[src/rtl/ring_buffer_flags.sv]
// Single-clock ring buffer with occupancy count, almost-full/empty flags, sticky errors and read strobe.
// Optional build macro RING_BUFFER_OVERWRITE_EN: a write while full in mode 10 overwrites the oldest entry.
module ring_buffer_flags #(
  parameter int REG_WIDTH = 8,
  parameter int PTR_SIZE  = 3,
  parameter int AF_MARGIN = 2,
  parameter int AE_MARGIN = 2
) (
  input  logic                 clk,
  input  logic                 reset,
  input  logic [1:0]           mode,
  input  logic [REG_WIDTH-1:0] WData,
  input  logic                 clr_err,
  output logic [REG_WIDTH-1:0] RData,
  output logic                 rvalid,
  output logic                 isEmpty,
  output logic                 isFull,
  output logic                 almostEmpty,
  output logic                 almostFull,
  output logic [PTR_SIZE:0]    count,
  output logic                 overflow,
  output logic                 underflow
);

  localparam int DEPTH = 2 ** PTR_SIZE;
  localparam logic [PTR_SIZE:0] FULL_CNT = (PTR_SIZE + 1)'(DEPTH);
  localparam logic [PTR_SIZE:0] AF_TH    = (PTR_SIZE + 1)'(DEPTH - AF_MARGIN);
  localparam logic [PTR_SIZE:0] AE_TH    = (PTR_SIZE + 1)'(AE_MARGIN);

  logic [REG_WIDTH-1:0] mem [DEPTH];
  logic [PTR_SIZE-1:0]  wr_ptr;
  logic [PTR_SIZE-1:0]  rd_ptr;

  logic empty;
  logic full;
  logic read_ok;
  logic write_ok;
  logic wr_when_full;
  logic ovw;
  logic ovf_set;
  logic unf_set;

  always_comb begin
    empty        = (count == '0);
    full         = (count == FULL_CNT);
    read_ok      = mode[0] & ~empty;
    wr_when_full = (mode == 2'b10) & full;
`ifdef RING_BUFFER_OVERWRITE_EN
    ovw          = wr_when_full;
`else
    ovw          = 1'b0;
`endif
    // In mode 11 the read frees the slot, so a full buffer still takes the write.
    write_ok     = mode[1] & (~full | mode[0] | ovw);
    ovf_set      = wr_when_full;
    unf_set      = mode[0] & empty;
  end

  always_ff @(posedge clk) begin
    if (!reset && write_ok) begin
      mem[wr_ptr] <= WData;
    end
  end

  always_ff @(posedge clk) begin
    if (reset) begin
      wr_ptr <= '0;
      rd_ptr <= '0;
      count  <= '0;
    end else begin
      if (write_ok) begin
        wr_ptr <= wr_ptr + 1'b1;
      end
      // An overwrite discards the oldest entry, so the read side advances too.
      if (read_ok || ovw) begin
        rd_ptr <= rd_ptr + 1'b1;
      end
      if (write_ok && !read_ok && !ovw) begin
        count <= count + 1'b1;
      end else if (read_ok && !write_ok) begin
        count <= count - 1'b1;
      end
    end
  end

  always_ff @(posedge clk) begin
    if (reset) begin
      RData  <= '0;
      rvalid <= 1'b0;
    end else begin
      if (read_ok) begin
        RData <= mem[rd_ptr];
      end
      rvalid <= read_ok;
    end
  end

  // Setting an error wins over a same-cycle clear.
  always_ff @(posedge clk) begin
    if (reset) begin
      overflow  <= 1'b0;
      underflow <= 1'b0;
    end else begin
      overflow  <= ovf_set | (overflow & ~clr_err);
      underflow <= unf_set | (underflow & ~clr_err);
    end
  end

  assign isEmpty     = empty;
  assign isFull      = full;
  assign almostFull  = (count >= AF_TH);
  assign almostEmpty = (count <= AE_TH);

endmodule

[config.mk]
export PLATFORM = ihp-sg13g2
export DESIGN_NAME = ring_buffer_flags
export DESIGN_NICKNAME = d
export VERILOG_FILES = /design/src/rtl/ring_buffer_flags.sv
export SDC_FILE = /design/constraint.sdc
export NUM_CORES = 1
export LEC_CHECK = 0
export ABC_CLOCK_PERIOD_IN_PS = 1940
export BUFFER_PORTS_ARGS = -buffer_cell sg13g2_buf_2
export CAP_MARGIN = 15
export CORE_ASPECT_RATIO = 0.6
export CORE_MARGIN = 24
export CORE_UTILIZATION = 43
export DETAILED_ROUTE_END_ITERATION = 7
export PLACE_DENSITY = 0.67
export SLEW_MARGIN = 20
export SYNTH_ARGS = -nofsm -noshare
export SYNTH_HDL_FRONTEND = slang
export SYNTH_SLANG_ARGS = --single-unit
[constraint.sdc]
create_clock -name clk -period 1.94 [get_ports clk]
set_input_delay 0.388 -clock clk [delete_from_list [all_inputs] [get_ports clk]]
set_output_delay 0.388 -clock clk [all_outputs]
set_load 0.02 [all_outputs]
==> results of run 1 <==
[area by class of cell]
type	instances	area [µm²]
fill	870	7699
sequential	85	4164
multi-input combinational	190	2832
clock buffer	17	749.3
tie	85	616.9
timing repair buffer	49	415.5
clock inverter	11	59.88
inverter	4	21.77
[power by group through the flow]
stage / logic [mW] / clock network [mW] / registers (mW)
after floorplan: 0.358 / 0 / 2.73
after global placement: 0.464 / 0 / 2.74
after detailed placement: 0.472 / 0 / 2.74
after CTS: 0.475 / 1.85 / 2.72
after global routing: 0.519 / 1.93 / 2.74
final: 0.469 / 1.82 / 2.72
[per-stage QoR]
stage | instance area [µm²] | util (%) | hold slack [ps] | std cells | power, mW
6_report | 8860 | 53.51 | 273.0 | 441 | 5.008
3_5_place_dp | 8050 | 48.62 | 311.0 | 413 | 3.213
2_1_floorplan | 7954 | - | 298.7 | 389 | 3.084
4_1_cts | 8860 | 53.51 | 271.7 | 441 | 5.044
3_3_place_gp | 8050 | 48.62 | 308.7 | 413 | 3.203
5_1_grt | 8860 | 53.51 | 277.7 | 441 | 5.181
[flip-flops by register name, indices dropped and copies added (netlist names)]
| register | count |
|---|---|
| rvalid | 1 |
| count | 4 |
| wr_ptr | 3 |
| mem | 64 |
| rd_ptr | 3 |
| overflow | 1 |
| underflow | 1 |
| RData | 8 |
[synthesized netlist by cell type, drive strengths merged]
cell,instances
a221oi,1
dfrbpq,85
xor2,2
or4,3
buf,25
nand2,3
a21o,2
or3,1
nand3b,1
mux2,65
nor3,2
mux4,16
nand3,6
a22oi,2
or2,3
a21oi,24
xnor2,1
nand2b,5
nor4,1
o21ai,15
nand4,9
nor2,11
inv,4
tiehi,1
nor2b,14
and2,3
[cell families (layout without fill, tap and decap cells)]
logic type / count (synthesis) / in the layout / share of synthesized area [%]
flip-flops: 85 / 85 / 56.70
multiplexers: 81 / 81 / 24.36
AND/OR/NAND/NOR: 62 / 62 / 7.955
AO/OA/AOI/OAI: 44 / 44 / 5.656
buffers and inverters: 29 / 81 / 4.644
XOR/XNOR: 3 / 3 / 0.5929
other: 1 / 85 / 0.09882
[routing by layer]
metal | share of wire (%) | vias up
Metal1 | - | 1367
Metal2 | 46 | 1115
Metal5 | 0 | -
Metal4 | 0.24 | 0
Metal3 | 54 | 9
[how the worst max path moves through the flow]
| stage | startpoint | endpoint | slack (ps) | depth (start not counted) |
|---|---|---|---|---|
| 3_3_place_gp | mode[0] | mem[3][0]$_DFFE_PP_ | 120 | 5 |
| 5_1_grt | count[0]$_SDFFE_PP0P_ | mem[6][7]$_DFFE_PP_ | 40 | 5 |
| 3_5_place_dp | mode[0] | mem[6][4]$_DFFE_PP_ | 70 | 5 |
| 2_1_floorplan | reset | mem[7][0]$_DFFE_PP_ | 840 | 5 |
| 4_1_cts | count[0]$_SDFFE_PP0P_ | mem[6][2]$_DFFE_PP_ | 180 | 5 |
| 6_report | count[0]$_SDFFE_PP0P_ | mem[6][2]$_DFFE_PP_ | 170 | 5 |
[critical path, delay by kind of cell (launching register included)]
kind                   cells  cell delay, ps
and+or+nand+nor            3             980
DFF                        1             220
buffers and inverters      1             170
muxes                      1             270
==> qor.csv, run 1 <==
metric,value,unit
outcome,"complete, but fails checks",
violations,max-fanout violations,
nWellTaps,0,
seq_power_share,54.3,%
htreeDepth,4,
drv_fanout,1,
cts_sinks,85,
setup_slack,172.2,ps
grt_max_degree,17,
synth_area_leader_cell,dfrbpq_1,
wl_metal2,5.553,mm
power.density,565.3,mW/mm²
ir_worst_vdd,5.141,mV
grt_pass1_vias,2784,
crit_path_max_incr_delay,720,ps
globalRouteTotalUtil,5.373,%
synthCells,305,
firstDrtPassIters,4,
drive_gt1_share,11.56,%
p_leak,540.4,nW
critical_path.max_fanout,8,
gp_congestion,0.4847,
synth.top_cell.area_share,56.70,%
remaining_drc_errors,0,
crit_path_end_kind,flop,
fin_crit_sh,91.12,%
grt_antenna_before_repair,0,
whs_path_depth,2,
postCtsSetupBuffers,0,
root_buffer,buf_8,
grt_overflow_total,0,
ios,32,
metal3_length,6.566,mm
worstRegToRegCells,5,
post_cts_resize_count,0,
yosysWarnings,1,
wl_metal4,29,µm
tns,0,ps
initial_core_util,44.36,%
layout_common_cells,"dfrbpq_1, tiehi, mux2_1",
wirelength,12.15,mm
die_h,149.2,µm
relSlewSlack,66.06,%
ys_seq_area_share,56.70,%
antenna_left,0,
p_int,4.159,mW
max_slew.worst_pin.slew,851.1,ps
crit_type,flop to flop,
cts_tree,done,
required,2110,ps
hold_violations,0,
rsz0062_at_grt,false,
hpwl,9.183,mm
p_sw,0.8487,mW
grt_use_metal3,10.48,%
timing.rr.end,mem[6][2]$_DFFE_PP_,
post_drt_wl_per_cell,27.55,µm
timing.final.crit_period,1768,ps
ys_seq_elements,85,
place_ws,65.78,ps
synthDistinctLibCells,30,
path_clk_slew,30,ps
grt-busiest-layer,Metal2,
num_rows,26,
drt_iter0_drc,130,
syn_to_final_growth,20.63,%
die_w,216.7,µm
combinationalPowerShare,9.4,%
syn-cell-area,0.007345,mm²
num-nets-final,445,
synthTopCellsByArea,"dfrbpq_1, mux2_1, mux4_1",
finalSetupViolations,0,
cp-start-kind,flop,
clk_path_buf_depth,2,
ctsHoldBuffers,0,
use_metal4,0,%
clkLatencyLatePin,300,ps
fmax,565.7,MHz
ff2ff_setup_slack,170,ps
crit_arrival,1940,ps
hold-path-endpoint,count[1]$_SDFFE_PP0P_,
vias,2491,
maxSlewViolCount,0,
drv_cap,0,
slowest_stage,nand4_1,
swShare,16.95,%
antenna_cells,0,
coreArea,0.01656,mm²
vias_per_cell,5.649,
cts_buffers,17,
syn-mean-instance-area,24.08,µm²
skew,6.115,ps
crit_chain,nand2b_2 -> or4_1 -> buf_1 -> nand4_1 -> mux2_1,
hp-class,input pin to flop,
rr_startpoint,count[0]$_SDFFE_PP0P_,
io_buffer_count,31,
worstHoldStart,reset,
use_metal2,11.01,%
grt_pass1_wl,18.97,mm
dieArea,0.03234,mm²
pwr-share-clk,36.3,%
No activity file was read; power rests on OpenSTA's default activity.
==> inputs of run 2 (changes only) <==
--- a/config.mk
+++ b/config.mk
@@ -12,7 +12,7 @@
 export CORE_MARGIN = 24
 export CORE_UTILIZATION = 43
 export DETAILED_ROUTE_END_ITERATION = 7
-export PLACE_DENSITY = 0.67
+export MAX_ROUTING_LAYER = Metal4
 export SLEW_MARGIN = 20
 export SYNTH_ARGS = -nofsm -noshare
 export SYNTH_HDL_FRONTEND = slang
==> run 2 against run 1 <==
Effect of this change: highest routed layer unchanged; largest power group unchanged; the run still ends with max-fanout violations unresolved; setup slack worse by 23 ps; first-iteration DRC count stayed put; utilization is 0.57 points higher; register-to-register slack worse by 20 ps; flip-flop and latch count stayed put; critical endpoint is now mem[5][7]$_DFFE_PP_; clock-buffer cell count stayed put; combinational power hardly changed.
==> qor.csv, run 2 (synthesis gave the netlist of run 1 again) <==
metric,value,unit,change
final_area,0.008954,mm²,+1.1%
layout_common_cells,"dfrbpq_1, tiehi, mux2_1",,
drv_fanout,1,,unchanged
crit_path_end_kind,flop,,
cp-startpoint,count[0]$_SDFFE_PP0P_,,
fill_cells,882,,+1.4%
max_slew.worst_pin.slew,844.3,ps,-6.809 ps
vias_per_cell,5.763,,+2.0%
coreArea,0.01656,mm²,unchanged
maxSlewViolCount,0,,unchanged
required,2110,ps,about the same
wl_metal4,109,µm,+280%
crit_chain,nand2b_2 -> or4_1 -> buf_1 -> nand4_1 -> mux2_1,,
htreeDepth,4,,unchanged
setup_slack,148.7,ps,-23.49 ps
vias,2599,,+4.3%
clkLatencyLatePin,300,ps,about the same
antenna_left,0,,unchanged
post_drt_wl_per_cell,28.96,µm,+5.1%
critical_path.max_fanout,8,,unchanged
final_cell_count_no_fill,451,,+2.3%
slowest_stage,nand4_1,,
firstDrtPassIters,4,,unchanged
die_h,149.2,µm,unchanged
initial_core_util,44.36,%,unchanged
power.density,560.6,mW/mm²,-0.83%
dieArea,0.03234,mm²,unchanged
drt_iter0_drc,130,,unchanged
relSlewSlack,66.33,%,+0.27 points
metal3_length,6.445,mm,-1.8%
wl_metal2,6.506,mm,+17%
die_w,216.7,µm,unchanged
gp_congestion,0.5927,,+22%
dpl_cell_area,0.008101,mm²,+0.63%
ff2ff_setup_slack,150,ps,-20 ps
worstRegToRegCells,5,,unchanged
crit_arrival,1960,ps,+20 ps
crit_type,flop to flop,,
ios,32,,unchanged
grt_antenna_before_repair,0,,unchanged
num_rows,26,,unchanged
ctsHoldBuffers,0,,unchanged
fmax,558.3,MHz,-1.3%
path_clk_slew,30,ps,about the same
antenna_cells,0,,unchanged
clk_path_buf_depth,2,,unchanged
cts_tree,done,,
top_register,mem,,
endpoint,mem[5][7]$_DFFE_PP_,,
cts_sinks,85,,unchanged
crit_path_max_incr_delay,700,ps,-20 ps
outcome,"complete, but fails checks",,
fin_crit_sh,92.33,%,+1.2 points
hp-class,input pin to flop,,
syn_to_final_growth,21.91,%,
drv_cap,0,,unchanged
num-nets-final,455,,+2.2%
reg_top3,"mem: 64 flops, RData: 8 flops, count: 4 flops",,
largest_register_ffs,64,,unchanged
cts_buffers,17,,unchanged
hpwl,9.626,mm,+4.8%
dp_cells,420,,+1.7%
whs_path_depth,2,,unchanged
grt_pass1_vias,2922,,+5.0%
skew,3.756,ps,-2.359 ps
violations,max-fanout violations,,
nWellTaps,0,,unchanged
hold_violations,0,,unchanged
fin_hold_ws,254.4,ps,-18.63 ps
wirelength,13.06,mm,+7.5%
globalRouteTotalUtil,7.930,%,+2.6 points
place_ws,-19.98,ps,-85.76 ps
remaining_drc_errors,0,,unchanged
finalSetupViolations,0,,unchanged
drive_gt1_share,11.97,%,+0.41 points
p_leak,530.6,nW,-1.8%
grt_pass1_wl,20.22,mm,+6.6%
grt_max_degree,17,,unchanged
timing.rr.end,mem[5][7]$_DFFE_PP_,,
rr_startpoint,count[0]$_SDFFE_PP0P_,,
grt_overflow_total,0,,unchanged
cp-start-kind,flop,,
io_buffer_count,31,,unchanged
root_buffer,buf_8,,
ir_worst_vdd,3.769,mV,-27%
rsz0062_at_grt,false,,
timing.final.crit_period,1791,ps,+23.49 ps
run 2: cell count changes in the layout (fill, tap and decap cells not counted):
| cell | previous run | this run |
|---|---|---|
| buf_4 | 0 | 3 |
| buf_1 | 16 | 23 |
run 2: worst min path at each step:
stage | start | end | slack (ps)
6_report | reset | wr_ptr[2]$_SDFFE_PP0P_ | 250
5_1_grt | reset | wr_ptr[2]$_SDFFE_PP0P_ | 250
4_1_cts | reset | wr_ptr[2]$_SDFFE_PP0P_ | 250
3_5_place_dp | mem[4][7]$_DFFE_PP_ | mem[4][7]$_DFFE_PP_ | 310
3_3_place_gp | mem[7][2]$_DFFE_PP_ | mem[7][2]$_DFFE_PP_ | 310
2_1_floorplan | mem[1][0]$_DFFE_PP_ | mem[1][0]$_DFFE_PP_ | 300
run 2: layer usage:
layer / part of all wire, % / vias up / GRT usage, %
Metal1: - / 1389 / -
Metal2: 50 / 1183 / 12.73
Metal3: 49 / 27 / 10.27
Metal4: 0.83 / 0 / 0
Metal5: 0 / - / -
run 2: per-stage QoR:
stage | TNS, ps | total power [mW] | util [%]
after CTS | 0 | 5.061 | 53.81
final | 0 | 5.019 | 54.08
after floorplan | 0 | 3.084 | -
after global routing | 0 | 5.190 | 54.08
after detailed placement | -128.5 | 3.219 | 48.93
after global placement | 0 | 3.207 | 48.93
run 2: timing repair:
item                                    CTS  global route
endpoints found under the setup margin    0            16
setup buffers                             0             3
resized for setup                         0             0
run 2: final cells by class:
class,count,area [µm²],area share (%)
multi-input combinational,190,2832,31.63
clock buffer,17,749.3,8.369
inverter,4,21.77,0.2432
sequential,85,4164,46.50
tie,85,616.9,6.890
clock inverter,11,59.88,0.6687
timing repair buffer,59,509.8,5.694
run 2: worst max-delay path, delay by kind of cell, from the launching register on:
family | cells | cell delay (ps)
simple gates | 3 | 1010
mux | 1 | 270
flops | 1 | 230
buf+inv | 1 | 150
run 2: power breakdown:
part           internal [mW]  switching (mW)  total, mW
clock                   1.25           0.573       1.82
sequential              2.64          0.0845       2.73
combinational          0.268           0.200      0.468
